<file path="src/rtl/synth_pkg.sv">
// Shared widths, FSM encoding and candidate class codes for the polyphony voice allocator.
package synth_pkg;

  localparam int unsigned NOTE_W = 7;
  localparam int unsigned VEL_W  = 7;

  typedef enum logic [1:0] {
    ST_IDLE   = 2'd0,
    ST_SCAN   = 2'd1,
    ST_COMMIT = 2'd2,
    ST_RETRIG = 2'd3
  } state_e;

  // Numeric order equals selection priority (higher code wins)
  typedef enum logic [2:0] {
    CLS_NONE  = 3'd0,
    CLS_STEAL = 3'd1,
    CLS_REL   = 3'd2,
    CLS_FREE  = 3'd3,
    CLS_SAME  = 3'd4
  } cls_e;

  // Releasing and stealable voices break ties by age; the others keep the lowest index
  function automatic logic cls_uses_age(input cls_e c);
    return (c == CLS_REL) || (c == CLS_STEAL);
  endfunction

endpackage

</file>
<file path="src/rtl/voice_candidate_cmp.sv">
// Combinational best-candidate update: compares the running best against one scanned voice.
module voice_candidate_cmp
  import synth_pkg::*;
#(
  parameter int unsigned AGE_WIDTH = 8,
  parameter int unsigned IDX_W     = 3
) (
  input  cls_e                 i_best_cls,
  input  logic [AGE_WIDTH-1:0] i_best_age,
  input  logic [IDX_W-1:0]     i_best_idx,
  input  logic [NOTE_W-1:0]    i_evt_note,
  input  logic                 i_cand_gate,
  input  logic                 i_cand_active,
  input  logic [NOTE_W-1:0]    i_cand_note,
  input  logic [AGE_WIDTH-1:0] i_cand_age,
  input  logic [IDX_W-1:0]     i_cand_idx,
  output cls_e                 o_best_cls,
  output logic [AGE_WIDTH-1:0] o_best_age,
  output logic [IDX_W-1:0]     o_best_idx
);

  cls_e w_cand_cls;
  logic w_take;

  // Classify the scanned voice and keep whichever of best/candidate ranks higher
  always_comb begin
    w_cand_cls = CLS_STEAL;
    w_take     = 1'b0;
    o_best_cls = i_best_cls;
    o_best_age = i_best_age;
    o_best_idx = i_best_idx;

    if (i_cand_gate && (i_cand_note == i_evt_note)) begin
      w_cand_cls = CLS_SAME;
    end else if (!i_cand_gate && !i_cand_active) begin
      w_cand_cls = CLS_FREE;
    end else if (!i_cand_gate) begin
      w_cand_cls = CLS_REL;
    end

    if (w_cand_cls > i_best_cls) begin
      w_take = 1'b1;
    end else if ((w_cand_cls == i_best_cls) && cls_uses_age(w_cand_cls) &&
                 (i_cand_age > i_best_age)) begin
      w_take = 1'b1;
    end

    if (w_take) begin
      o_best_cls = w_cand_cls;
      o_best_age = i_cand_age;
      o_best_idx = i_cand_idx;
    end
  end

endmodule

</file>
<file path="src/rtl/voice_allocator.sv">
// Polyphony scheduler: assigns note-on/note-off events to voices, steals when full and
// inserts a gate-low gap on retrigger/steal. Optional sustain pedal via SUSTAIN_PEDAL_EN.
module voice_allocator
  import synth_pkg::*;
#(
  parameter int unsigned NUM_VOICES    = 8,
  parameter int unsigned AGE_WIDTH     = 8,
  parameter int unsigned RETRIG_CYCLES = 2
) (
  input  logic                         clk,
  input  logic                         rst_n,
  input  logic                         evt_valid,
  output logic                         evt_ready,
  input  logic                         evt_note_on,
  input  logic [NOTE_W-1:0]            evt_note,
  input  logic [VEL_W-1:0]             evt_velocity,
  input  logic [NUM_VOICES-1:0]        voice_active,
`ifdef SUSTAIN_PEDAL_EN
  input  logic                         sustain_pedal,
`endif
  output logic [NUM_VOICES-1:0]        voice_gate,
  output logic [NOTE_W*NUM_VOICES-1:0] voice_note,
  output logic [VEL_W*NUM_VOICES-1:0]  voice_velocity,
  output logic                         steal_pulse
);

  localparam int unsigned IDX_W = (NUM_VOICES > 1) ? $clog2(NUM_VOICES) : 1;
  localparam int unsigned RT_W  = $clog2(RETRIG_CYCLES + 1);
  localparam logic [AGE_WIDTH-1:0] AGE_MAX = {AGE_WIDTH{1'b1}};

  state_e               r_state;
  logic [IDX_W-1:0]     r_scan_idx;
  cls_e                 r_best_cls;
  logic [AGE_WIDTH-1:0] r_best_age;
  logic [IDX_W-1:0]     r_best_idx;
  logic                 r_evt_on;
  logic [NOTE_W-1:0]    r_evt_note;
  logic [VEL_W-1:0]     r_evt_vel;
  logic [RT_W-1:0]      r_retrig_cnt;
  logic [AGE_WIDTH-1:0] r_age [NUM_VOICES];

  logic                 w_cand_gate;
  logic                 w_cand_active;
  logic [NOTE_W-1:0]    w_cand_note;
  logic [AGE_WIDTH-1:0] w_cand_age;
  cls_e                 w_new_cls;
  logic [AGE_WIDTH-1:0] w_new_age;
  logic [IDX_W-1:0]     w_new_idx;

`ifdef SUSTAIN_PEDAL_EN
  logic [NUM_VOICES-1:0] r_sustain;
  logic                  r_pedal_q;
  logic                  r_pedal_d2;
  logic                  w_pedal_fall;

  assign w_pedal_fall = r_pedal_d2 & ~r_pedal_q;
`endif

  // Mux out the fields of the voice currently being scanned
  always_comb begin
    w_cand_gate   = 1'b0;
    w_cand_active = 1'b0;
    w_cand_note   = '0;
    w_cand_age    = '0;
    for (int i = 0; i < NUM_VOICES; i++) begin
      if (IDX_W'(i) == r_scan_idx) begin
`ifdef SUSTAIN_PEDAL_EN
        w_cand_gate = voice_gate[i] | r_sustain[i];
`else
        w_cand_gate = voice_gate[i];
`endif
        w_cand_active = voice_active[i];
        w_cand_note   = voice_note[i*NOTE_W +: NOTE_W];
        w_cand_age    = r_age[i];
      end
    end
  end

  voice_candidate_cmp #(
    .AGE_WIDTH (AGE_WIDTH),
    .IDX_W     (IDX_W)
  ) u_cmp (
    .i_best_cls    (r_best_cls),
    .i_best_age    (r_best_age),
    .i_best_idx    (r_best_idx),
    .i_evt_note    (r_evt_note),
    .i_cand_gate   (w_cand_gate),
    .i_cand_active (w_cand_active),
    .i_cand_note   (w_cand_note),
    .i_cand_age    (w_cand_age),
    .i_cand_idx    (r_scan_idx),
    .o_best_cls    (w_new_cls),
    .o_best_age    (w_new_age),
    .o_best_idx    (w_new_idx)
  );

`ifdef SUSTAIN_PEDAL_EN
  // Two-stage pedal register; the falling edge is taken between the stages
  always_ff @(posedge clk) begin
    if (!rst_n) begin
      r_pedal_q  <= 1'b0;
      r_pedal_d2 <= 1'b0;
    end else begin
      r_pedal_q  <= sustain_pedal;
      r_pedal_d2 <= r_pedal_q;
    end
  end
`endif

  // Event FSM: accept, scan all voices, commit the decision, optional retrigger gap
  always_ff @(posedge clk) begin
    if (!rst_n) begin
      r_state        <= ST_IDLE;
      r_scan_idx     <= '0;
      r_best_cls     <= CLS_NONE;
      r_best_age     <= '0;
      r_best_idx     <= '0;
      r_evt_on       <= 1'b0;
      r_evt_note     <= '0;
      r_evt_vel      <= '0;
      r_retrig_cnt   <= '0;
      evt_ready      <= 1'b0;
      voice_gate     <= '0;
      voice_note     <= '0;
      voice_velocity <= '0;
      steal_pulse    <= 1'b0;
      for (int i = 0; i < NUM_VOICES; i++) r_age[i] <= '0;
`ifdef SUSTAIN_PEDAL_EN
      r_sustain      <= '0;
`endif
    end else begin
      steal_pulse <= 1'b0;

`ifdef SUSTAIN_PEDAL_EN
      // Pedal release drops every held voice; a same-cycle commit below takes precedence
      if (w_pedal_fall) begin
        voice_gate <= voice_gate & ~r_sustain;
        r_sustain  <= '0;
      end
`endif

      case (r_state)
        ST_IDLE: begin
          if (evt_valid && evt_ready) begin
            evt_ready  <= 1'b0;
            r_evt_on   <= evt_note_on && (evt_velocity != '0);
            r_evt_note <= evt_note;
            r_evt_vel  <= evt_velocity;
            r_scan_idx <= '0;
            r_best_cls <= CLS_NONE;
            r_best_age <= '0;
            r_best_idx <= '0;
            r_state    <= ST_SCAN;
          end else begin
            evt_ready <= 1'b1;
          end
        end

        ST_SCAN: begin
          r_best_cls <= w_new_cls;
          r_best_age <= w_new_age;
          r_best_idx <= w_new_idx;
          if (r_scan_idx == IDX_W'(NUM_VOICES - 1)) begin
            r_state <= ST_COMMIT;
          end else begin
            r_scan_idx <= r_scan_idx + IDX_W'(1);
          end
        end

        ST_COMMIT: begin
          if (r_evt_on) begin
            for (int i = 0; i < NUM_VOICES; i++) begin
              if (IDX_W'(i) == r_best_idx) begin
                r_age[i] <= '0;
                voice_note[i*NOTE_W +: NOTE_W]   <= r_evt_note;
                voice_velocity[i*VEL_W +: VEL_W] <= r_evt_vel;
`ifdef SUSTAIN_PEDAL_EN
                r_sustain[i] <= 1'b0;
`endif
                if ((r_best_cls == CLS_SAME) || (r_best_cls == CLS_STEAL)) begin
                  voice_gate[i] <= 1'b0;
                end else begin
                  voice_gate[i] <= 1'b1;
                end
              end else if (r_age[i] != AGE_MAX) begin
                r_age[i] <= r_age[i] + AGE_WIDTH'(1);
              end
            end
            if ((r_best_cls == CLS_SAME) || (r_best_cls == CLS_STEAL)) begin
              steal_pulse  <= (r_best_cls == CLS_STEAL);
              r_retrig_cnt <= RT_W'(RETRIG_CYCLES - 1);
              r_state      <= ST_RETRIG;
            end else begin
              evt_ready <= 1'b1;
              r_state   <= ST_IDLE;
            end
          end else begin
            // Note-off: only a gated voice holding the note qualifies; otherwise dropped
            if (r_best_cls == CLS_SAME) begin
              for (int i = 0; i < NUM_VOICES; i++) begin
                if (IDX_W'(i) == r_best_idx) begin
`ifdef SUSTAIN_PEDAL_EN
                  if (r_pedal_q) begin
                    r_sustain[i] <= 1'b1;
                  end else begin
                    voice_gate[i] <= 1'b0;
                  end
`else
                  voice_gate[i] <= 1'b0;
`endif
                end
              end
            end
            evt_ready <= 1'b1;
            r_state   <= ST_IDLE;
          end
        end

        ST_RETRIG: begin
          if (r_retrig_cnt == '0) begin
            for (int i = 0; i < NUM_VOICES; i++) begin
              if (IDX_W'(i) == r_best_idx) voice_gate[i] <= 1'b1;
            end
            evt_ready <= 1'b1;
            r_state   <= ST_IDLE;
          end else begin
            r_retrig_cnt <= r_retrig_cnt - RT_W'(1);
          end
        end

        default: r_state <= ST_IDLE;
      endcase
    end
  end

endmodule
</file>
<file path="config.mk">
export PLATFORM = asap7
export DESIGN_NAME = voice_allocator
export DESIGN_NICKNAME = d
export VERILOG_FILES = /design/src/rtl/synth_pkg.sv /design/src/rtl/voice_candidate_cmp.sv /design/src/rtl/voice_allocator.sv
export SDC_FILE = /design/constraint.sdc
export NUM_CORES = 1
export LEC_CHECK = 0
export BUFFER_PORTS_ARGS = -buffer_cell BUFx2_ASAP7_75t_R
export CORE_MARGIN = 1
export CORE_UTILIZATION = 30
export CORNER = BC
export DETAILED_ROUTE_END_ITERATION = 8
export RECOVER_POWER = 100
export SYNTH_ARGS = -nofsm -noshare
export SYNTH_HDL_FRONTEND = slang
export SYNTH_SLANG_ARGS = --single-unit
</file>
<file path="constraint.sdc">
# times in ps, capacitances in fF
create_clock -name clk -period 450 [get_ports clk]
set_input_delay 22.5 -clock clk [delete_from_list [all_inputs] [get_ports clk]]
set_output_delay 22.5 -clock clk [all_outputs]
set_load 2 [all_outputs]
</file>
<file path="asap7_excerpts/config.mk">
# From asap7/config.mk (excerpt)
# A value set with ?= is a default, which the design's own settings replace.
export DONT_USE_CELLS          = *x1p*_ASAP7* *xp*_ASAP7*
export DONT_USE_CELLS          += SDF* ICG*
export IO_PLACER_H             ?= M4
export IO_PLACER_V             ?= M5
export PLACE_DENSITY ?= 0.60
export MIN_ROUTING_LAYER       ?= M2
export MIN_CLK_ROUTING_LAYER   ?= M4
export MAX_ROUTING_LAYER       ?= M7
</file>
<file path="asap7_excerpts/tech.lef">
# From asap7/lef/asap7_tech_1x_201209.lef (excerpt)
LAYER M2
  TYPE ROUTING ;
  DIRECTION HORIZONTAL ;
  WIDTH 0.018 ;
  PITCH 0.045 0.036 ;
END M2
LAYER M3
  TYPE ROUTING ;
  DIRECTION VERTICAL ;
  PITCH 0.036 ;
  WIDTH 0.018 ;
END M3
LAYER M4
  TYPE ROUTING ;
  DIRECTION HORIZONTAL ;
  PITCH 0.048 ;
  WIDTH 0.024 ;
END M4
LAYER M5
  TYPE ROUTING ;
  DIRECTION VERTICAL ;
  PITCH 0.048 ;
  WIDTH 0.024 ;
END M5
LAYER M6
  TYPE ROUTING ;
  DIRECTION HORIZONTAL ;
  PITCH 0.064 ;
  WIDTH 0.032 ;
END M6
LAYER M7
  TYPE ROUTING ;
  DIRECTION VERTICAL ;
  PITCH 0.064 ;
  WIDTH 0.032 ;
  TYPE ROUTING ;
  DIRECTION VERTICAL ;
END M7
# From asap7/lef/asap7sc7p5t_28_R_1x_220121a.lef (excerpt)
SITE asap7sc7p5t
  CLASS CORE ;
  SIZE 0.054 BY 0.270 ;
END asap7sc7p5t
</file>
<file path="asap7_excerpts/setRC.tcl">
# From asap7/setRC.tcl (excerpt)
# Resistance in kohm and capacitance in fF, per um of wire. Final timing uses extracted values instead.
set_layer_rc -layer M2 -resistance 4.62311E-02 -capacitance 1.84542E-01
set_layer_rc -layer M3 -resistance 3.63251E-02 -capacitance 1.53955E-01
set_layer_rc -layer M4 -resistance 2.03083E-02 -capacitance 1.89434E-01
set_layer_rc -layer M5 -resistance 1.93005E-02 -capacitance 1.71593E-01
set_layer_rc -layer M6 -resistance 1.18619E-02 -capacitance 1.76146E-01
set_layer_rc -layer M7 -resistance 1.25311E-02 -capacitance 1.47030E-01
set_wire_rc -signal -resistance 3.23151E-02 -capacitance 1.73323E-01
set_wire_rc -clock -resistance 5.13971E-02 -capacitance 1.44549E-01
</file>
<file path="asap7_excerpts/cells.lib">
/* Parts of the Liberty data used for synthesis and timing (excerpt, values as in the source).
   Cells: for some kinds of gate, the type with the most instances after synthesis (run 1). Some
   cells of the worst setup path after synthesis (run 1) are included. Some of that path's arcs have
   their delay table, with only the index points near the path's slews and loads. Where several
   tables fit an arc's edges, the slowest sets its delay; tables that set no delay on this path are
   left out. Further tables are examples, with their first few index points only. Units and nominal
   conditions, the same in each file, are given once. Other cells, attributes and tables are
   omitted. */
/* asap7/lib/NLDM/asap7sc7p5t_AO_RVT_FF_nldm_211120.lib.gz */
library (asap7sc7p5t_AO_RVT_FF_nldm_211120) {
  delay_model : table_lookup;
  capacitive_load_unit (1,ff);
  leakage_power_unit : "1pW";
  time_unit : "1ps";
  voltage_unit : "1V";
  nom_temperature : 0;
  nom_voltage : 0.77;
  operating_conditions (PVT_0P77V_0C) {
    process : 1;
    temperature : 0;
    voltage : 0.77;
  }
  lu_table_template (delay_template_7x7_x1) {
    variable_1 : input_net_transition;
    variable_2 : total_output_net_capacitance;
  }
  cell (AO21x1_ASAP7_75t_R) {
    area : 0.08748;
    leakage_power () {
      value : 82.0151;
    }
    pin (Y) {
      direction : output;
      function : "(A1 * A2) + (B)";
      max_capacitance : 46.08;
    }
    pin (A1) {
      direction : input;
      capacitance : 0.620008;
    }
    pin (A2) {
      direction : input;
      capacitance : 0.634173;
    }
    pin (B) {
      direction : input;
      capacitance : 0.634463;
    }
  }
  cell (AO221x1_ASAP7_75t_R) {
    area : 0.1458;
    pin (Y) {
      direction : output;
      function : "(A1 * A2) + (B1 * B2) + (C)";
      max_capacitance : 46.08;
      timing () {
        related_pin : "B1";
        timing_sense : positive_unate;
        timing_type : combinational;
        when : "(A1 * !A2 * B2 * !C)";
        cell_rise (delay_template_7x7_x1) {
          index_1 ("10, 20");
          index_2 ("0.72, 1.44, 2.88");
          values ( \
            "18.2913, 20.8882, 25.3343", \
            "21.0983, 23.6875, 28.1323" \
          );
        }
      }
    }
    pin (A1) {
      direction : input;
      capacitance : 0.524398;
    }
    pin (A2) {
      direction : input;
      capacitance : 0.490212;
    }
    pin (B1) {
      direction : input;
      capacitance : 0.570435;
    }
    pin (B2) {
      direction : input;
      capacitance : 0.537586;
    }
    pin (C) {
      direction : input;
      capacitance : 0.534412;
    }
  }
}
/* asap7/lib/NLDM/asap7sc7p5t_INVBUF_RVT_FF_nldm_220122.lib.gz */
library (asap7sc7p5t_INVBUF_RVT_FF_nldm_211120) {
  lu_table_template (delay_template_7x7_x1) {
    variable_1 : input_net_transition;
    variable_2 : total_output_net_capacitance;
  }
  cell (BUFx12f_ASAP7_75t_R) {
    area : 0.26244;
    pin (Y) {
      direction : output;
      function : "A";
      max_capacitance : 368.64;
      timing () {
        related_pin : "A";
        timing_sense : positive_unate;
        timing_type : combinational;
        cell_rise (delay_template_7x7_x1) {
          index_1 ("10, 20, 40");
          index_2 ("5.76, 11.52, 23.04");
          values ( \
            "13.2901, 15.1454, 18.3575", \
            "15.7783, 17.655, 20.8807", \
            "19.1883, 21.0962, 24.3763" \
          );
        }
      }
    }
    pin (A) {
      direction : input;
      capacitance : 2.60175;
    }
  }
  cell (INVx1_ASAP7_75t_R) {
    area : 0.04374;
    leakage_power () {
      value : 32.6162;
    }
    pin (Y) {
      direction : output;
      function : "!A";
      max_capacitance : 46.08;
    }
    pin (A) {
      direction : input;
      capacitance : 0.683716;
    }
  }
}
/* asap7/lib/NLDM/asap7sc7p5t_OA_RVT_FF_nldm_211120.lib.gz */
library (asap7sc7p5t_OA_RVT_FF_nldm_211120) {
  lu_table_template (delay_template_7x7_x1) {
    variable_1 : input_net_transition;
    variable_2 : total_output_net_capacitance;
  }
  power_lut_template (power_template_7x7_x1) {
    variable_1 : input_transition_time;
    variable_2 : total_output_net_capacitance;
  }
  cell (OA211x2_ASAP7_75t_R) {
    area : 0.11664;
    leakage_power () {
      value : 109.87;
    }
    pin (Y) {
      direction : output;
      function : "(A1 * B * C) + (A2 * B * C)";
      max_capacitance : 92.16;
      internal_power () {
        related_pin : "C";
        when : "(!A1 * A2 * B)";
        rise_power (power_template_7x7_x1) {
          index_1 ("5, 10");
          index_2 ("1.44, 2.88, 5.76");
          values ( \
            "0.241871, 0.248194, 0.257926", \
            "0.239628, 0.245737, 0.255553" \
          );
        }
      }
    }
    pin (A1) {
      direction : input;
      capacitance : 0.541166;
    }
    pin (A2) {
      direction : input;
      capacitance : 0.570419;
    }
    pin (B) {
      direction : input;
      capacitance : 0.437017;
    }
    pin (C) {
      direction : input;
      capacitance : 0.447261;
    }
  }
  cell (OA21x2_ASAP7_75t_R) {
    area : 0.10206;
    pin (Y) {
      direction : output;
      function : "(A1 * B) + (A2 * B)";
      max_capacitance : 92.16;
      timing () {
        related_pin : "A2";
        timing_sense : positive_unate;
        timing_type : combinational;
        cell_rise (delay_template_7x7_x1) {
          index_1 ("10, 20, 40");
          index_2 ("1.44, 2.88, 5.76");
          values ( \
            "16.5926, 19.1316, 23.4977", \
            "19.3188, 21.8512, 26.2193", \
            "23.0486, 25.6471, 30.0836" \
          );
        }
      }
    }
    pin (A1) {
      direction : input;
      capacitance : 0.618357;
    }
    pin (A2) {
      direction : input;
      capacitance : 0.64849;
    }
    pin (B) {
      direction : input;
      capacitance : 0.636321;
    }
  }
}
/* asap7/lib/NLDM/asap7sc7p5t_SIMPLE_RVT_FF_nldm_211120.lib.gz */
library (asap7sc7p5t_SIMPLE_RVT_FF_nldm_250407) {
  lu_table_template (delay_template_7x7) {
    variable_1 : input_net_transition;
    variable_2 : total_output_net_capacitance;
  }
  cell (NAND2x1_ASAP7_75t_R) {
    area : 0.08748;
    cell_leakage_power : 73.0228;
    leakage_power () {
      value : 73.0228;
    }
    pin (Y) {
      direction : output;
      function : "(!A) + (!B)";
      max_capacitance : 46.08;
      timing () {
        related_pin : "B";
        timing_sense : negative_unate;
        timing_type : combinational;
        cell_fall (delay_template_7x7) {
          index_1 ("5, 10, 20, 40");
          index_2 ("0.72, 1.44");
          values ( \
            "5.07962, 6.60964", \
            "6.2146, 8.04685", \
            "7.52647, 9.95867", \
            "9.01385, 12.2779" \
          );
        }
      }
    }
    pin (A) {
      direction : input;
      capacitance : 1.07898;
    }
    pin (B) {
      direction : input;
      capacitance : 1.08055;
    }
  }
  cell (OR4x1_ASAP7_75t_R) {
    area : 0.10206;
    pin (Y) {
      direction : output;
      function : "(A) + (B) + (C) + (D)";
      max_capacitance : 46.08;
      timing () {
        related_pin : "D";
        timing_sense : positive_unate;
        timing_type : combinational;
        cell_fall (delay_template_7x7) {
          index_1 ("5, 10");
          index_2 ("2.88, 5.76");
          values ( \
            "33.0621, 40.9857", \
            "33.85, 41.7729" \
          );
        }
      }
    }
    pin (A) {
      direction : input;
      capacitance : 0.65693;
    }
    pin (B) {
      direction : input;
      capacitance : 0.613645;
    }
    pin (C) {
      direction : input;
      capacitance : 0.612334;
    }
    pin (D) {
      direction : input;
      capacitance : 0.630443;
    }
  }
  cell (XOR2x2_ASAP7_75t_R) {
    area : 0.16038;
    pin (Y) {
      direction : output;
      function : "(A * !B) + (!A * B)";
      max_capacitance : 92.16;
      timing () {
        related_pin : "B";
        timing_sense : non_unate;
        timing_type : combinational;
        cell_rise (delay_template_7x7) {
          index_1 ("20, 40, 80");
          index_2 ("1.44, 2.88");
          values ( \
            "28.3523, 30.9757", \
            "32.7811, 35.3928", \
            "39.2371, 41.8523" \
          );
        }
      }
    }
    pin (A) {
      direction : input;
      capacitance : 0.995826;
    }
    pin (B) {
      direction : input;
      capacitance : 1.08174;
    }
  }
}
/* asap7/lib/NLDM/asap7sc7p5t_SEQ_RVT_FF_nldm_220123.lib */
library (asap7sc7p5t_SEQ_RVT_FF_nldm_220123) {
  lu_table_template (delay_template_7x7) {
    variable_1 : input_net_transition;
    variable_2 : total_output_net_capacitance;
  }
  power_lut_template (passive_power_template_7x1) {
    variable_1 : input_transition_time;
  }
  cell (DFFHQNx1_ASAP7_75t_R) {
    area : 0.2916;
    leakage_power () {
      value : 150.698;
    }
    pin (QN) {
      direction : output;
      function : "IQN";
      max_capacitance : 46.08;
      timing () {
        related_pin : "CLK";
        timing_sense : non_unate;
        timing_type : rising_edge;
        cell_rise (delay_template_7x7) {
          index_1 ("5, 10, 20");
          index_2 ("1.44, 2.88, 5.76, 11.52");
          values ( \
            "37.0862, 42.5329, 51.6495, 67.6078", \
            "38.6193, 44.0722, 53.2093, 69.1807", \
            "41.225, 46.6707, 55.7888, 71.7458" \
          );
        }
      }
    }
    pin (CLK) {
      direction : input;
      capacitance : 0.52201;
      internal_power () {
        when : "(!D * !QN)";
        fall_power (passive_power_template_7x1) {
          index_1 ("5, 10");
          values ( \
            "0.729938, 0.724046" \
          );
        }
      }
    }
    pin (D) {
      direction : input;
      capacitance : 0.62135;
    }
    ff (IQN,IQNN) {
      clocked_on : "CLK";
      next_state : "!D";
    }
  }
}
</file>
# ---- Use of the excerpt's cells after synthesis (run 1)
# cell n total_area_um2
set synth_cell_usage {}
lappend synth_cell_usage {DFFHQNx1 222 64.735}
lappend synth_cell_usage {INVx1 206 9.010}
lappend synth_cell_usage {OA211x2 156 18.196}
lappend synth_cell_usage {AO21x1 109 9.535}
lappend synth_cell_usage {NAND2x1 108 9.448}
lappend synth_cell_usage {OA21x2 71 7.246}
lappend synth_cell_usage {OR4x1 18 1.837}
lappend synth_cell_usage {AO221x1 9 1.312}
lappend synth_cell_usage {XOR2x2 3 0.481}
lappend synth_cell_usage {BUFx12f 1 0.262}
lappend synth_cell_usage {{types not in the excerpt (34)} 498 48.318}
lappend synth_cell_usage {{all cells} 1401 170.382}

# ---- Worst setup path after synthesis (run 1), arc by arc
# OpenSTA, ideal clock, no wires.
dict set report synth_launch {
  kind {flip-flop to flip-flop}
  launch_clock_arrival_ps 0.0
}
# cell pins edge_in_out input_transition_ps load_fF arc_delay_ps out_arrival_ps
set synth_arcs {}
lappend synth_arcs {DFFHQNx1 CLK->QN rise->rise 0.0 3.91 44.3 44.3}
lappend synth_arcs {BUFx6f A->Y rise->rise 31.7 9.73 21.1 65.3}
lappend synth_arcs {BUFx6f A->Y rise->rise 13.7 7.94 16.5 81.9}
lappend synth_arcs {NAND2x1 B->Y rise->fall 11.4 0.44 5.7 87.5}
lappend synth_arcs {OA211x2 C->Y fall->fall 7.8 0.63 26.4 113.9}
lappend synth_arcs {OR4x1 D->Y fall->fall 9.2 3.36 35.0 148.9}
lappend synth_arcs {XOR2x2 B->Y fall->rise 23.0 0.63 27.5 176.5}
lappend synth_arcs {AND4x1 D->Y rise->rise 6.8 1.65 25.3 201.8}
lappend synth_arcs {AO221x1 B1->Y rise->rise 15.9 1.41 22.4 224.2}
lappend synth_arcs {AO221x1 A2->Y rise->rise 13.7 1.33 23.6 247.8}
lappend synth_arcs {BUFx6f A->Y rise->rise 13.3 9.62 17.2 265.0}
lappend synth_arcs {BUFx12f A->Y rise->rise 13.1 8.13 14.8 279.9}
lappend synth_arcs {AND4x1 D->Y rise->rise 8.5 0.65 21.7 301.5}
lappend synth_arcs {OA21x2 A2->Y rise->rise 10.1 0.62 15.2 316.7}
dict set report synth_capture {
  arrival_ps 316.7
  t_required_ps 434.9
  path_slack_ps 118.2
}

==> results.cfg, run 1 <==
[finish]
areaGrowthSynthToFinish_pct = 11.4
drive_above_1_share_pct = 36.5
nNetsFinal = 1565
n_antenna_cell = 0
n_fill_cell = 2647

[floorplan]
fp.dieH_um = 25.8
dieArea_um2 = 667
start_util_pct = 30.5
ios = 148
rows = 87
coreArea_um2 = 558
die_x_um = 25.8

[sta]
tightestPinTransition_ps = 214
final-max-slew-violation-count = 0
skew_ps = 7.88
tns_ps = 0
layout_setup_ws_ps = 45.2
max_slew_margin_pct = 33.2
setup_violations = 0
max_freq_ghz = 2.47
post-route-period-util_pct = 90.0
rsz0062_at_grt = false
timing_hold_violations_final = 0
period_needed_ps = 405

[routing]
via_per_inst = 7.91
routed_wirelength_um = 4800
drt_first_pass_iters = 4
routedWlPerCell_um = 2.79
first_iter_violations = 296
num_vias = 13616
drtAntennaViolNets = 0
drcViolationCount = 0

[critical_path]
critPathArrivalTime_ps = 462
r2r_end = r_best_age[3]
critPathMaxFanout = 25
reg2reg_slack_ps = 45
required_ps = 507
crit_path_start = r_scan_idx[0]
cp-end-kind = flip-flop
worstSetupEndpoint = r_best_age[3]
critical_path_class = reg2reg
reg2regPathDepth = 10
start_kind = flip-flop
r2r_start = r_scan_idx[0]

[flow_run]
drv_cap = 0

[clock_network]
clk_pin_slew_ps = 14
tritoncts = built
clock_latency_ps = 66
cts_sinks = 222
cts_made_buffers = 14
cts_root_buf = BUFx8
cts_resized = 0
cts-htree-levels = 1
cts_buffer_depth = 3

[global_routing]
track_usage_pct = 8.32
grt_max_degree = 89
grt.overflow.total = 0
first_global_vias = 12004
grt_first_pass_wirelength_um = 7080

[logic_synthesis]
ys_ff_latch = 222
yosysMostFrequentCell = DFFHQNx1
yosysTopAreaCellShare_pct = 38.0
synth.avg_cell_area_um2 = 0.122
async_flop_share_pct = 0
ys_warn_count = 1
synth_common_cells = DFFHQNx1, INVx1, OA211x2, AO21x1, NAND2x1
synth_cell_type_count = 44
yosysTopAreaCell = DFFHQNx1
synth_area_um2 = 170
synth_cells = 1401
synthesis.nets = 1427
synth-seq-area-share_pct = 38.0
synth_ff_type = DFFHQNx1
synth_area_leaders = DFFHQNx1, OA211x2, AO21x1

[placed_design]
post-place-ws_ps = 60.8
dp.final_hpwl_um = 3570
gp_congestion = 0.597
port_buffers = 147

[power]
powerDensity_nw_per_um2 = 7900
irDropWorstVdd_v = 0.00306
leakagePower_nw = 133
finalPower_mw = 1.50

[outcome]
status = finished, final reports clean

[min_path]
min_path_type = in2reg
critical path, stage by stage, from the launching register on:
cell,delay (ps)
DFFHQNx1,67
BUFx2,51
NAND2x1,10
OA211x2,30
OR4x1,36
XOR2x2,29
AND4x1,26
AO221x1,24
AO221x1,63
NAND2x2,28
AO21x2,26
flip-flops by register name (all words and copies together), names as in the netlist:
signal,cells
r_age,64
steal_pulse,1
r_best_idx,3
voice_note,56
r_scan_idx,3
r_best_age,8
evt_ready,1
r_retrig_cnt,2
voice_velocity,56
r_evt_note,7
r_evt_vel,7
r_evt_on,1
r_best_cls,3
voice_gate,8
r_state,2
cells in the final DEF (no fill, tap or decap), types with 5 or more instances in the layout:
cell type  netlist  routed
AND2x2          36      36
AND3x1          49      49
AND4x1          12      12
AO21x1         109     109
AO221x1          9       9
AO32x1          25      25
AOI21x1         23      23
BUFx16f          0      11
BUFx2           74     195
BUFx3           12      21
DFFHQNx1       222     222
INVx1          206     206
NAND2x1        108     108
NOR2x1          29      29
OA211x2        156     156
OA21x2          71      71
OAI21x1         47      47
OR2x2           37      37
OR3x1          107     107
OR4x1           18      18
XNOR2x2          5       5
layer usage:
metal / vias to the layer above / track usage [%] / wire length (µm)
M5: 0 / 1.22 / 103
M4: 118 / 2.45 / 461
M6: 0 / 0 / 0
M3: 829 / 17.7 / 2410
M7: - / 0 / 0
M2: 7536 / 18.8 / 1830
M1: 5133 / - / -
logic make-up (layout without fill, tap and decap cells):
| group | after synthesis | count (layout) | synth area share [%] |
|---|---|---|---|
| AO/OA/AOI/OAI | 460 | 460 | 29.7 |
| XOR/XNOR | 8 | 8 | 0.753 |
| adder cells (fa/ha/maj) | 1 | 1 | 0.0770 |
| buffers and inverters | 302 | 448 | 9.84 |
| flip-flops | 222 | 222 | 38.0 |
| AND/OR/NAND/NOR | 408 | 408 | 21.6 |
layout make-up:
cell class	count	area [µm²]	share of cell area (%)
Clock buffer	20	5.22	2.75
Sequential cell	222	64.7	34.1
Inverter	209	9.19	4.84
Multi-Input combinational cell	877	88.9	46.8
Clock inverter	4	0.642	0.338
Tap cell	174	5.07	2.67
Timing Repair Buffer	215	16.1	8.46
through the flow:
stage | cell area [µm²] | std cells | hold slack (ps) | utilization (%)
after floorplan | 170 | 1401 | 33.6 | -
after global placement | 181 | 1657 | 42.8 | 32.5
after detailed placement | 181 | 1657 | 43.1 | 32.5
after CTS | 190 | 1718 | 0.0227 | 34.0
after global routing | 190 | 1721 | 0.256 | 34.0
final | 190 | 1721 | 1.92 | 34.0
report_power, final:
part | internal, mW | total, mW | switching, mW
clock network | 0.332 | 0.619 | 0.287
registers | 0.752 | 0.758 | 0.00588
logic | 0.0478 | 0.121 | 0.0731
repair_timing:
action	4_1_cts	5_1_grt
hold buffers	37	3
endpoints found under the hold margin	17	3
setup buffers	0	0
worst min-delay path by stage:
stage,from,cells after the start,slack (ps),to
global placement,r_retrig_cnt[1],2,43,r_retrig_cnt[1]
finish,evt_note[2],4,2,r_evt_note[2]
CTS,evt_velocity[0],4,0.02,r_evt_vel[0]
global route,evt_velocity[2],4,0.3,r_evt_vel[2]
detailed placement,r_retrig_cnt[1],2,43,r_retrig_cnt[1]
floorplan,evt_note[0],1,34,r_evt_note[0]
(Power assumes the default switching activity.)
==> inputs of run 2 (changes only) <==
--- a/config.mk
+++ b/config.mk
@@ -7,10 +7,12 @@
 export LEC_CHECK = 0
 export BUFFER_PORTS_ARGS = -buffer_cell BUFx2_ASAP7_75t_R
 export CORE_MARGIN = 1
-export CORE_UTILIZATION = 30
+export CORE_UTILIZATION = 50
 export CORNER = BC
 export DETAILED_ROUTE_END_ITERATION = 8
+export PLACE_DENSITY = 0.71
 export RECOVER_POWER = 100
 export SYNTH_ARGS = -nofsm -noshare
 export SYNTH_HDL_FRONTEND = slang
 export SYNTH_SLANG_ARGS = --single-unit
+export TNS_END_PERCENT = 5
==> constraint.sdc (replaced) <==
# times in ps, capacitances in fF
create_clock -name clk -period 450 [get_ports clk]
set_input_delay 45 -clock clk [delete_from_list [all_inputs] [get_ports clk]]
set_output_delay 45 -clock clk [all_outputs]
set_load 2 [all_outputs]
==> run 2 against run 1 <==
  * Fmax fell by 2.3%
  * Combinational power fell by 7%
  * Worst setup slack got worse by 9.7 ps
  * Critical path depth rose by 2
  * Utilization rose by 22 points
  * Sequential cell count did not move
  * Register-to-register slack got worse by 9.7 ps
  * Cell count fell by 2.7%
  * Final area fell by 1.1%
  * Sequential share of layout area rose by 0.38 points
  * Die area fell by 37%
  * Clock skew fell by 1.3 ps
  * Critical endpoint unchanged
==> results.cfg, run 2 (same netlist as run 1, synthesis figures left out) <==
[sta]
max_freq_ghz = 2.41
holdWs_ps = 3.21
skew_ps = 6.61
post-route-period-util_pct = 92.1
timing_hold_violations_final = 0
tightestPinTransition_ps = 142
max_slew_margin_pct = 55.6
tns_ps = 0
rsz0062_at_grt = false
period_needed_ps = 415
setup_violations = 0
final-max-slew-violation-count = 0

[floorplan]
rows = 68
dieArea_um2 = 419
ios = 148
fp.dieH_um = 20.5
die_x_um = 20.5
start_util_pct = 50.4
coreArea_um2 = 338

[global_routing]
grt_max_degree = 79
grt.overflow.total = 0
m4_usage_pct = 4.50
top_usage_layer = M2
m3_usage_pct = 25.7
first_global_vias = 11867
m2_usage_pct = 26.6
grt_first_pass_wirelength_um = 6430
track_usage_pct = 12.2

[finish]
areaGrowthSynthToFinish_pct = 10.1
n_antenna_cell = 0
largest_reg_flops = 64
drive_above_1_share_pct = 36.2
largest-register = r_age
most-common-layout-cells = DFFHQNx1, INVx1, BUFx2
final_common_cell = DFFHQNx1
largest_registers = r_age x64, voice_note x56, voice_velocity x56
nNetsFinal = 1546

[placed_design]
port_buffers = 147
gp_congestion = 0.621
dp.final_hpwl_um = 3140

[routing]
num_vias = 13445
drcViolationCount = 0
first_iter_violations = 390
drt_first_pass_iters = 4
routedWlPerCell_um = 2.59
routed_wirelength_um = 4340
drtAntennaViolNets = 0
via_per_inst = 8.03

[clock_network]
cts_sinks = 222
postCtsSetupRepairBufs = 0
clock_latency_ps = 76
cts_buffer_depth = 3
clk_pin_slew_ps = 13
postCtsHoldBufs = 14
cts-htree-levels = 1
cts_root_buf = BUFx4
cts_resized = 0
tritoncts = built
cts_made_buffers = 27

[flow_run]
drv_cap = 0

[outcome]
status = finished, final reports clean

[critical_path]
start_kind = flip-flop
cp-end-kind = flip-flop
critPathMaxFanout = 19
critical_path_class = reg2reg
required_ps = 516
critPathArrivalTime_ps = 480

[power]
p_int_mw = 1.19
combPwrFrac_pct = 7.3
switching_share_pct = 23.1
seqPwrFrac_pct = 48.9
irDropWorstVdd_v = 0.00217
switchingPower_mw = 0.359
powerDensity_nw_per_um2 = 8280
leakagePower_nw = 131
power_frac_clock_pct = 43.8

[min_path]
min_path_type = in2reg
==> run 2: layout make-up <==
type,instances,area [µm²]
clock inverter,2,0.146
clock buffer,46,7.13
inverter,209,9.19
fill,1788,150
timing repair buffer,183,13.6
sequential,222,64.7
tap,136,3.97
multi-input combinational,877,88.9
==> run 2: final timing paths <==
check	start	to	slack (ps)	depth (start not counted)
max	r_scan_idx[0]	r_best_age[3]	35	12
min	evt_note[3]	r_evt_note[3]	3	3
max reg2reg	r_scan_idx[0]	r_best_age[3]	35	12
min reg2reg	r_age[1][10]	r_age[1][10]	43	1
==> run 2: worst max-delay path, stage by stage (launching register included) <==
cell      delay, ps
DFFHQNx1         56
BUFx2            36
BUFx6f           25
NOR2x1           10
AO21x1           17
AO221x1          31
OA221x2          30
OR4x1            25
AO32x1           22
AO221x1          24
AO221x1          63
NAND2x2          38
AO21x2           20
==> run 2: power groups by stage <==
stage               clock network, mW  logic [mW]  registers (mW)
floorplan                           0      0.0968           0.781
global placement                    0       0.108           0.783
detailed placement                  0       0.108           0.783
CTS                             0.681       0.111           0.760
global route                    0.705       0.117           0.759
finish                          0.681       0.113           0.760
==> run 2: stage by stage <==
| step | setup slack [ps] | power (mW) | cell area [µm²] | cells | utilization [%] |
|---|---|---|---|---|---|
| 3_5_place_dp | 49.8 | 0.892 | 179 | 1608 | 53.0 |
| 4_1_cts | 52.2 | 1.55 | 187 | 1670 | 55.4 |
| 2_1_floorplan | 118 | 0.878 | 170 | 1401 | - |
| 3_3_place_gp | 53.2 | 0.891 | 179 | 1608 | 53.0 |
| 5_1_grt | 29.1 | 1.58 | 188 | 1675 | 55.5 |
| 6_report | 35.5 | 1.55 | 188 | 1675 | 55.5 |
==> run 2: metal layers <==
layer  vias to the layer above  wire, µm  share of wire (%)
M2                        7260      1520                 35
M4                         138       532                 12
M5                           0       122                2.8
M7                           -         0                  0
M3                         941      2160                 50
M1                        5106         -                  -
M6                           0         0                  0
==> inputs of run 3 (changes only) <==
--- a/config.mk
+++ b/config.mk
@@ -11,7 +11,6 @@
 export CORNER = BC
 export DETAILED_ROUTE_END_ITERATION = 8
 export PLACE_DENSITY = 0.71
-export RECOVER_POWER = 100
 export SYNTH_ARGS = -nofsm -noshare
 export SYNTH_HDL_FRONTEND = slang
 export SYNTH_SLANG_ARGS = --single-unit
==> run 3 against run 2 <==
  * Sequential share of layout area about the same
  * Clock power hardly changed
  * Utilization about the same
  * Sequential cell count unchanged
  * Combinational power about the same
==> results.cfg, run 3 (same netlist as run 1, synthesis figures left out) <==
[clock_network]
cts_buffer_depth = 3
cts-htree-levels = 1
clock_latency_ps = 76
cts_sinks = 222
cts_resized = 0
cts_root_buf = BUFx4
postCtsHoldBufs = 14
postCtsSetupRepairBufs = 0
clk_pin_slew_ps = 13
tritoncts = built
cts_made_buffers = 27

[power]
leakagePower_nw = 132
seqPwrFrac_pct = 48.9
power_frac_clock_pct = 43.8
powerDensity_nw_per_um2 = 8270
switching_share_pct = 23.1
irDropWorstVdd_v = 0.00223
switchingPower_mw = 0.359
combPwrFrac_pct = 7.3
p_int_mw = 1.19

[finish]
drive_above_1_share_pct = 36.2
final_common_cell = DFFHQNx1
nNetsFinal = 1546
largest_registers = r_age x64, voice_note x56, voice_velocity x56
most-common-layout-cells = DFFHQNx1, INVx1, BUFx2
n_antenna_cell = 0
final_cell_area_um2 = 188
largest_reg_flops = 64
areaGrowthSynthToFinish_pct = 10.2
largest-register = r_age

[floorplan]
die_x_um = 20.5
coreArea_um2 = 338
fp.dieH_um = 20.5
rows = 68
ios = 148
dieArea_um2 = 419
start_util_pct = 50.4

[sta]
skew_ps = 5.33
setup_violations = 0
max_slew_margin_pct = 54.7
period_needed_ps = 406
post-route-period-util_pct = 90.2
final-max-slew-violation-count = 0
timing_hold_violations_final = 0
rsz0062_at_grt = false
max_freq_ghz = 2.46
tightestPinTransition_ps = 145
tns_ps = 0

[critical_path]
critPathArrivalTime_ps = 472
cp-end-kind = flip-flop
critical_path_class = reg2reg
required_ps = 517
critPathMaxFanout = 19
start_kind = flip-flop

[min_path]
min_path_type = in2reg

[routing]
via_per_inst = 8.10
drt_first_pass_iters = 4
num_vias = 13574
routedWlPerCell_um = 2.60
first_iter_violations = 358
routed_wirelength_um = 4350
drtAntennaViolNets = 0
drcViolationCount = 0

[global_routing]
track_usage_pct = 12.2
grt_first_pass_wirelength_um = 6430
grt.overflow.total = 0
grt_max_degree = 79
first_global_vias = 11867

[placed_design]
dp.final_hpwl_um = 3140
gp_congestion = 0.621
dpl-instance-area_um2 = 179
port_buffers = 147

[flow_run]
drv_cap = 0

[outcome]
status = finished, final reports clean
-- run 3: metal layers --
| metal | GRT usage (%) | share of wire [%] | wire length [µm] |
|---|---|---|---|
| M2 | 26.6 | 35 | 1510 |
| M3 | 25.7 | 50 | 2170 |
| M4 | 4.50 | 13 | 551 |
| M5 | 2.17 | 2.8 | 121 |
| M6 | 0 | 0 | 0 |
| M7 | 0 | 0 | 0 |
-- run 3: power groups by stage --
stage	combinational (mW)	clock [mW]	sequential, mW
after floorplan	0.0968	0	0.781
after global placement	0.108	0	0.783
after detailed placement	0.108	0	0.783
after CTS	0.111	0.681	0.760
after global routing	0.117	0.705	0.759
final	0.114	0.680	0.760
-- run 3: path summary, 6_finish.rpt --
path,startpoint,to,slack [ps],depth (start not counted)
max,r_scan_idx[0],r_best_age[3],44,12
min,evt_note[3],r_evt_note[3],3,3
max reg2reg,r_scan_idx[0],r_best_age[3],44,12
min reg2reg,r_age[1][10],r_age[1][10],43,1
-- run 3: final cells by class --
| cell class | instances | area, µm² |
|---|---|---|
| inverter | 209 | 9.19 |
| tap | 136 | 3.97 |
| clock inverter | 2 | 0.146 |
| fill | 1788 | 150 |
| sequential | 222 | 64.7 |
| multi-input combinational | 877 | 88.9 |
| timing repair buffer | 183 | 13.8 |
| clock buffer | 46 | 7.13 |
-- run 3: worst max-delay path: stages, from the launching register on --
cell	delay [ps]
DFFHQNx1	57
BUFx3	30
BUFx6f	22
NOR2x1	9
AO21x1	17
AO221x1	30
OA221x2	30
OR4x1	25
AO32x1	22
AO221x1	24
AO221x1	65
NAND2x2	38
AO21x2	20
-- run 3: metrics by stage --
| stage | power, mW | instances | utilization [%] | setup slack, ps | hold WS [ps] |
|---|---|---|---|---|---|
| finish | 1.55 | 1675 | 55.6 | 44.3 | 2.67 |
| global route | 1.58 | 1675 | 55.6 | 36.9 | -0.0541 |
| CTS | 1.55 | 1670 | 55.4 | 52.2 | 0.860 |
| detailed placement | 0.892 | 1608 | 53.0 | 49.8 | 42.7 |
| global placement | 0.891 | 1608 | 53.0 | 53.2 | 42.5 |
| floorplan | 0.878 | 1401 | - | 118 | 38.4 |
